[src/rtl/alu_operand_pkg.sv]
// Shared encodings and default widths for the ALU second-operand stage.
package alu_operand_pkg;

  localparam int DEFAULT_DATA_W = 32;
  localparam int DEFAULT_IMM_W  = 16;

  typedef enum logic [1:0] {
    SEL_REG      = 2'b00,
    SEL_IMM_SEXT = 2'b01,
    SEL_IMM_ZEXT = 2'b10,
    SEL_CALL     = 2'b11
  } selCode_t;

  typedef enum logic [1:0] {
    ST_EMPTY = 2'b00,
    ST_ONE   = 2'b01,
    ST_FULL  = 2'b10
  } bufState_t;

endpackage

[src/rtl/operand_skid_buffer.sv]
// Generic 2-entry valid/ready skid buffer with synchronous flush.
// The main register drives the output; the skid register absorbs one extra entry.
module operand_skid_buffer
  import alu_operand_pkg::*;
#(
  parameter int DATA_W = DEFAULT_DATA_W
) (
  input  logic              iClk,
  input  logic              iRst_n,
  input  logic              iValid,
  output logic              oReady,
  input  logic [DATA_W-1:0] iData,
  input  logic              iFlush,
  output logic              oValid,
  input  logic              iReady,
  output logic [DATA_W-1:0] oData
);

  bufState_t         state;
  logic [DATA_W-1:0] mainReg;
  logic [DATA_W-1:0] skidReg;
  logic              acc;
  logic              pop;

  // Handshake flags come only from the registered state, so iReady never reaches oReady.
  assign oValid = (state != ST_EMPTY);
  assign oReady = (state != ST_FULL);
  assign oData  = mainReg;
  assign acc    = iValid && oReady;
  assign pop    = oValid && iReady;

  // Flush leaves mainReg alone so the output does not change until the next accept.
  always_ff @(posedge iClk) begin
    if (!iRst_n) begin
      state   <= ST_EMPTY;
      mainReg <= '0;
      skidReg <= '0;
    end else if (iFlush) begin
      state <= ST_EMPTY;
    end else begin
      case (state)
        ST_EMPTY: begin
          if (acc) begin
            mainReg <= iData;
            state   <= ST_ONE;
          end
        end
        ST_ONE: begin
          if (acc && !pop) begin
            skidReg <= iData;
            state   <= ST_FULL;
          end else if (acc && pop) begin
            mainReg <= iData;
          end else if (pop) begin
            state <= ST_EMPTY;
          end
        end
        ST_FULL: begin
          if (pop) begin
            mainReg <= skidReg;
            state   <= ST_ONE;
          end
        end
        default: state <= ST_EMPTY;
      endcase
    end
  end

endmodule

[src/rtl/alu_operand_stage.sv]
// Registered ALU second-operand selector: picks register/forward, immediate or call
// constant at accept time and queues it in a skid buffer toward the ALU.
module alu_operand_stage
  import alu_operand_pkg::*;
#(
  parameter int                DATA_W     = DEFAULT_DATA_W,
  parameter int                IMM_W      = DEFAULT_IMM_W,
  parameter logic [DATA_W-1:0] CALL_CONST = {DATA_W{1'b1}}
) (
  input  logic              iClk,
  input  logic              iRst_n,
  input  logic              iValid,
  output logic              oReady,
  input  logic [1:0]        iSel,
  input  logic [DATA_W-1:0] iSrc,
  input  logic [IMM_W-1:0]  iImmediate,
  input  logic              iFwdEn,
  input  logic [DATA_W-1:0] iFwdData,
  input  logic              iFlush,
  output logic              oValid,
  input  logic              iReady,
  output logic [DATA_W-1:0] oSrc
);

  logic [DATA_W-1:0] selOperand;

  always_comb begin
    selOperand = '0;
    case (selCode_t'(iSel))
      SEL_REG:      selOperand = iFwdEn ? iFwdData : iSrc;
      SEL_IMM_SEXT: selOperand = DATA_W'($signed(iImmediate));
      SEL_IMM_ZEXT: selOperand = DATA_W'(iImmediate);
      SEL_CALL:     selOperand = CALL_CONST;
    endcase
  end

  operand_skid_buffer #(
    .DATA_W(DATA_W)
  ) skidBuffer (
    .iClk  (iClk),
    .iRst_n(iRst_n),
    .iValid(iValid),
    .oReady(oReady),
    .iData (selOperand),
    .iFlush(iFlush),
    .oValid(oValid),
    .iReady(iReady),
    .oData (oSrc)
  );

endmodule

[config.mk]
export PLATFORM = asap7
export DESIGN_NAME = alu_operand_stage
export DESIGN_NICKNAME = d
export VERILOG_FILES = /design/src/rtl/alu_operand_pkg.sv /design/src/rtl/operand_skid_buffer.sv /design/src/rtl/alu_operand_stage.sv
export SDC_FILE = /design/constraint.sdc
export NUM_CORES = 1
export LEC_CHECK = 0
export BUFFER_PORTS_ARGS = -buffer_cell BUFx2_ASAP7_75t_R
export CELL_PAD_IN_SITES_DETAIL_PLACEMENT = 0
export CELL_PAD_IN_SITES_GLOBAL_PLACEMENT = 1
export CORE_MARGIN = 1.2
export CORE_UTILIZATION = 40
export CORNER = BC
export CTS_CLUSTER_SIZE = 8
export DETAILED_ROUTE_END_ITERATION = 8
export PLACE_DENSITY_LB_ADDON = 0.1
export SETUP_SLACK_MARGIN = 50.0
export SYNTH_ARGS = -nofsm -noshare
export SYNTH_HDL_FRONTEND = slang
export SYNTH_SLANG_ARGS = --single-unit
[constraint.sdc]
# times in ps, capacitances in fF
create_clock -name iClk -period 230 [get_ports iClk]
set_clock_uncertainty 10 [all_clocks]
set_input_delay 11.5 -clock iClk [delete_from_list [all_inputs] [get_ports iClk]]
set_output_delay 11.5 -clock iClk [all_outputs]
set_load 1 [all_outputs]
==> results of run 1 <==
-- final cells by class --
type | count | area, µm²
clock buffers | 12 | 1.34
clock inverters | 2 | 0.146
fillers | 779 | 66.5
inverters | 50 | 2.25
multi-input cells | 328 | 33.6
flip-flops and latches | 66 | 19.3
well taps | 86 | 2.51
repair buffers | 158 | 13.0
-- through the flow --
step | instances | power [µW]
floorplan | 484 | 676
global placement | 664 | 747
detailed placement | 664 | 749
CTS | 702 | 1040
global route | 702 | 1070
finish | 702 | 1040
-- cell families (layout without fill, tap and decap cells) --
kind of cell    after synthesis  count (layout)
compound gates              170             172
simple gates                156             156
buf+inv                      92             222
flops                        66              66
-- cell usage after synthesis, types with 2 or more instances --
master | number | area [µm²]
OAI21x1_ASAP7_75t_R | 3 | 0.350
AO21x1_ASAP7_75t_R | 57 | 4.99
AO221x1_ASAP7_75t_R | 8 | 1.17
AND3x1_ASAP7_75t_R | 9 | 0.787
NAND2x1_ASAP7_75t_R | 60 | 5.25
AOI221x1_ASAP7_75t_R | 15 | 3.06
OR3x1_ASAP7_75t_R | 33 | 2.89
OA211x2_ASAP7_75t_R | 56 | 6.53
BUFx3_ASAP7_75t_R | 8 | 0.700
OA21x2_ASAP7_75t_R | 31 | 3.16
OR4x1_ASAP7_75t_R | 2 | 0.204
OR2x2_ASAP7_75t_R | 9 | 0.787
DFFHQNx1_ASAP7_75t_R | 66 | 19.2
BUFx2_ASAP7_75t_R | 33 | 2.41
INVx1_ASAP7_75t_R | 48 | 2.10
AND2x2_ASAP7_75t_R | 40 | 3.50
-- path summary, 6_finish.rpt --
| path | slack, ps | to | from |
|---|---|---|---|
| setup reg to reg | 42 | skidBuffer.skidReg[12] | skidBuffer.state[0] |
| setup / recovery | 42 | skidBuffer.skidReg[12] | skidBuffer.state[0] |
| hold / removal | 2 | skidBuffer.oData[20] | iRst_n |
| hold reg to reg | 33 | skidBuffer.oData[5] | skidBuffer.oData[5] |
-- flip-flops by register name, indices dropped and copies added (netlist names) --
signal              cells
skidBuffer.skidReg     32
skidBuffer.state        2
skidBuffer.oData       32
-- critical path: cells and delay by family, from the launching register on --
kind            cells  cell delay (ps)
compound gates      1               20
flops               1               49
buf+inv             2               38
simple gates        2               54
-- power breakdown --
part           total, µW  switching [µW]  internal, µW  leakage, µW
Clock                293             150           143      0.00114
Sequential           476            12.9           463       0.0108
Combinational        273             123           150       0.0347
Total               1040             285           756       0.0467
-- layer usage --
metal  routed length (µm)  vias to the layer above  track usage (%)  part of all wire, %
M5                     82                        0             3.72                  5.6
M6                      0                        0                0                    0
M7                      0                        -                0                    0
M3                    637                      311             14.9                   43
M1                      -                     1942                -                    -
M4                    148                       77             3.21                   10
M2                    606                     2521             19.9                   41
-- what timing repair did --
item / 4_1_cts / 5_1_grt
hold buffers: 7 / 0
cloned: 6 / 0
setup buffers: 11 / 0
resized for setup: 18 / 8
endpoints found under the setup margin: 65 / 65
endpoints found under the hold margin: 6 / 0
pin swaps: 5 / 12
==> qor.tcl, run 1 <==
set qor(synthAdderAreaFrac_pct) 0
set qor(clock_tree.buffer_depth) 2
set qor(num_antenna_cells) 0
set qor(clock_sinks) 66
set qor(worst_slack_ps) 41.9
set qor(layout.cell_area.non_filler_um2) 72.1
set qor(synth.lib_cells_used.distinct) 22
set qor(synth_top_flop_cell) {DFFHQNx1_ASAP7_75t_R}
set qor(critical_path_cell_by_cell) {BUFx6f, OR4x2, BUFx16f, NAND2x1, OA211x2}
set qor(wl_um) 1470
set qor(max_clock_freq_mhz) 5320
set qor(mappedNetlistArea_um2) 57.8
set qor(maxCapViolCount) 0
set qor(cp_data_required_time_ps) 257
set qor(leakage_uw) 0.0467
set qor(seq_area_frac_synth_pct) 33.3
set qor(pre_cts_ws_ps) 29.3
set qor(whs_path_depth) 3
set qor(crit_path_max_fanout) 8
set qor(cts.root.buffer_cell) {BUFx4_ASAP7_75t_R}
set qor(final_nets) 701
set qor(htree_num_levels) 3
set qor(critPathCaptureType) {register}
set qor(grt_pass1_vias) 4695
set qor(report.final.hold_viol_count) 0
set qor(clock_latency_ps) 45
set qor(slew_viol_final) 0
set qor(hold-worst-slack_ps) 2.19
set qor(largest_family_of_logic_cells_by_synthesized_area) {compound AO/OA/AOI/OAI gates}
set qor(io-pin-count) 122
set qor(timing.reg2reg.worst_path_depth) 5
set qor(dieArea_um2) 208
set qor(layout.core_utilization_pct) 52.0
set qor(synth_seq_cells) 66
set qor(largest_net_degree_at_the_start_of_global_routing) 33
set qor(timing.final.crit_share_pct) 81.8
set qor(rsz0062_at_grt) {true}
set qor(place_area_um2) 67.2
set qor(post_route_cells_drive_above_1_share_pct) 52.3
set qor(setup-violations-final) 0
set qor(tritoncts.num_buffers) 9
set qor(syn-num-nets) 572
set qor(globalRouteOverflowTotal) 0
set qor(average_size_of_a_mapped_cell_um2) 0.119
set qor(number_of_drc_violations_after_detailed_routing) 0
set qor(finalCriticalPeriod_ps) 188
set qor(post_synth_and_or_nand_nor_area_fraction_pct) 23.8
set qor(ffs_w_async_s_r_synth_pct) 0
set qor(most_frequent_standard_cell_in_the_layout_excluding_fill_and_tap_cells) {BUFx2_ASAP7_75t_R}
set qor(initial_standard_cell_utilization_of_the_core_pct) 41.7
set qor(synth_xor_area_share_pct) 0
set qor(die_w_um) 14.4
set qor(cts_tree) {done}
set qor(grt_pass1_wl_um) 2290
set qor(timing.slew.headroom_pct) 73.6
set qor(place_hpwl_um) 1020
set qor(synthesis.instances) 484
set qor(track_usage_pct) 8.48
set qor(cp_data_arrival_time_ps) 215
set qor(max_stage_delay_ps) 49
set qor(synthToLayoutAreaGrowth_pct) 24.8
set qor(fp.coreArea_um2) 139
set qor(worstHoldPathType) {in2reg}
set qor(num_rows) 43
set qor(worst_pin_slew_ps) 84.6
set qor(violation_count_after_the_first_detailed_route_iteration) 125
set qor(drt-pass1-iter-count) 4
set qor(port-buffer-count) 121
set qor(ir_drop_uv) 4250
set qor(overall_via_count_from_detail_route) 4851
set qor(power_density_mw_per_mm2) 14500
set qor(synth_warnings) 1
set qor(crit_slowest_cell) {DFFHQNx2_ASAP7_75t_R}
set qor(compound_gate_fraction_of_synth_area_pct) 33.4
set qor(gp_routability_congestion) 0.546
set qor(tns_ps) 0
set qor(worstSetupStartpointType) {register}
set qor(worst-setup-path-type) {reg2reg}
set qor(post_drt_via_cell_ratio) 6.91
set qor(ant_nets) 0
set qor(outcome) {finished, final reports clean}
set qor(die-height_um) 14.4
set qor(commonest_non_fill_non_tap_cells_in_the_layout) {BUFx2_ASAP7_75t_R, DFFHQNx1_ASAP7_75t_R, AO21x1_ASAP7_75t_R}
set qor(clkTransAtPathRegs_ps) 16
set qor(drt-wirelength-per-cell_um) 2.10
(Power assumes the default switching activity.)
==> inputs of run 2 (changes only) <==
Clock period 230 ps to 180 ps, I/O delays scaled along.
==> qor.tcl, run 2 (synthesis gave the netlist of run 1 again) <==
set qor(outcome) {finished with violations}
set qor(violated_checks) {negative setup slack}
set qor(htree_num_levels) 3
set qor(clkTransAtPathRegs_ps) 16
set qor(reg2reg_to) {skidBuffer.skidReg[26]}
set qor(commonest_non_fill_non_tap_cells_in_the_layout) {BUFx2_ASAP7_75t_R, DFFHQNx1_ASAP7_75t_R, AO21x1_ASAP7_75t_R}
set qor(max_layer_used) {M5}
set qor(power_frac_comb_pct) 27.3
set qor(whs_path_depth) 4
set qor(power_density_mw_per_mm2) 18400
set qor(worst-setup-path-type) {reg2reg}
set qor(track_usage_pct) 8.50
set qor(tritoncts.num_buffers) 9
set qor(grt_pass1_wl_um) 2280
set qor(min_to) {skidBuffer.skidReg[18]}
set qor(most_frequent_standard_cell_in_the_layout_excluding_fill_and_tap_cells) {BUFx2_ASAP7_75t_R}
set qor(dieArea_um2) 208
set qor(crit_path_max_fanout) 23
set qor(final_nets) 734
set qor(gp_routability_congestion) 0.519
set qor(hold_path_startpoint) {iSrc[18]}
set qor(worstHoldPathType) {in2reg}
set qor(num_antenna_cells) 0
set qor(ant_nets) 0
set qor(die_w_um) 14.4
set qor(slew_viol_final) 0
set qor(drt-pass1-iter-count) 3
set qor(ir_drop_uv) 5550
set qor(worst_pin_slew_ps) 53.2
set qor(die-height_um) 14.4
set qor(worst_r2r_startpoint) {skidBuffer.state[1]}
set qor(initial_standard_cell_utilization_of_the_core_pct) 41.7
set qor(synthToLayoutAreaGrowth_pct) 33.6
set qor(clock_tree.buffer_depth) 2
set qor(layout.core_utilization_pct) 55.7
set qor(rsz0062_at_grt) {true}
set qor(port-buffer-count) 121
set qor(cts.root.buffer_cell) {BUFx4_ASAP7_75t_R}
set qor(share_seq_of_total_power_pct) 42.9
set qor(wl_um) 1490
set qor(globalRouteOverflowTotal) 0
set qor(reg2reg_setup_slack_ps) -13
set qor(drt-wirelength-per-cell_um) 2.02
set qor(largest_net_degree_at_the_start_of_global_routing) 35
set qor(worstSetupStartpointType) {register}
set qor(max_clock_freq_mhz) 5190
set qor(fillerInstances) 762
set qor(fp.coreArea_um2) 139
set qor(timing.slew.headroom_pct) 83.4
set qor(power_switching_uw) 380
set qor(finalCriticalPeriod_ps) 193
set qor(io-pin-count) 122
set qor(tns_ps) -404
set qor(area_taken_by_multi_input_logic_gates_um2) 35.1
set qor(cts_tree) {done}
set qor(place_hpwl_um) 1040
set qor(post_drt_via_cell_ratio) 6.82
set qor(violation_count_after_the_first_detailed_route_iteration) 130
set qor(detailroute.wirelength.m3_um) 659
set qor(grt_pass1_vias) 4665
set qor(cp_data_arrival_time_ps) 221
set qor(post_route_cells_drive_above_1_share_pct) 58.5
set qor(critPathCaptureType) {register}
set qor(m4_wirelength_um) 123
set qor(leakage_uw) 0.0520
set qor(clock_sinks) 66
set qor(setup-violations-final) 63
set qor(worst_slack_ps) -12.8
set qor(clock_latency_ps) 46
set qor(num_rows) 43
set qor(share_of_total_power_consumed_by_net_switching_pct) 26.8
set qor(m2_length_um) 623
set qor(timing.reg2reg.worst_path_depth) 6
set qor(overall_via_count_from_detail_route) 5023
set qor(report.final.hold_viol_count) 0
set qor(cp_data_required_time_ps) 208
set qor(timing.final.crit_share_pct) 107
set qor(pwr-share-clk_pct) 29.7
set qor(number_of_drc_violations_after_detailed_routing) 0
set qor(maxCapViolCount) 0
set qor(report.power.total_uw) 1420
set qor(p_int_uw) 1040
set qor(area.sequential_um2) 19.3
## run 2: power groups by stage
| stage | Sequential (µW) | Combinational (µW) | Clock (µW) |
|---|---|---|---|
| after floorplan | 626 | 245 | 0 |
| after global placement | 629 | 338 | 0 |
| after detailed placement | 629 | 341 | 0 |
| after CTS | 609 | 368 | 424 |
| after global routing | 609 | 405 | 440 |
| final | 608 | 387 | 421 |
## run 2: worst max-delay path, cell delays in order (launching register included)
cell	delay (ps)
DFFHQNx1_ASAP7_75t_R	41
BUFx3_ASAP7_75t_R	17
NAND2x2_ASAP7_75t_R	8
OR4x2_ASAP7_75t_R	42
BUFx12f_ASAP7_75t_R	21
NAND2x2_ASAP7_75t_R	13
AND3x1_ASAP7_75t_R	18
## run 2: cell type report
| cell class | count | area share, % |
|---|---|---|
| clock inverter | 1 | 0.0945 |
| inverter | 50 | 3.00 |
| sequential | 66 | 25.0 |
| clock buffer | 14 | 2.14 |
| multi-input combinational | 329 | 45.5 |
| tap | 86 | 3.25 |
| timing repair buffer | 190 | 21.1 |
## run 2: metrics by stage
step | instances | instance area (µm²) | hold slack, ps | worst slack (ps)
after floorplan | 484 | 60.2 | 3.13 | -2.71
after global placement | 675 | 70.3 | 19.5 | -4.51
after detailed placement | 675 | 70.3 | 20.0 | -6.64
after CTS | 724 | 75.9 | 0.367 | -5.47
after global routing | 736 | 77.2 | 0.310 | -14.7
final | 736 | 77.2 | 1.58 | -12.8
## run 2: worst max-delay path by stage
stage | from | end | slack [ps]
floorplan | skidBuffer.state[1] | skidBuffer.oData[25] | -3
global placement | skidBuffer.state[1] | skidBuffer.oData[7] | -5
detailed placement | skidBuffer.state[1] | skidBuffer.oData[7] | -7
CTS | skidBuffer.state[1] | skidBuffer.skidReg[7] | -5
global route | skidBuffer.state[1] | skidBuffer.skidReg[24] | -15
finish | skidBuffer.state[1] | skidBuffer.skidReg[26] | -13
## run 2: routing by layer
layer / up-vias / GRT usage (%)
M1: 2011 / -
M3: 280 / 15.5
M6: 0 / 0
M2: 2658 / 19.8
M4: 74 / 2.92
M5: 0 / 3.48
M7: - / 0
## run 2: what timing repair did
| item | in CTS | in global routing |
|---|---|---|
| endpoints found under the hold margin | 9 | 1 |
| gates resized for setup | 25 | 17 |
| endpoints found under the setup margin | 73 | 88 |
| setup buffers | 15 | 11 |
| cloned | 6 | 0 |
| pin swaps | 20 | 3 |
| hold buffers | 13 | 1 |
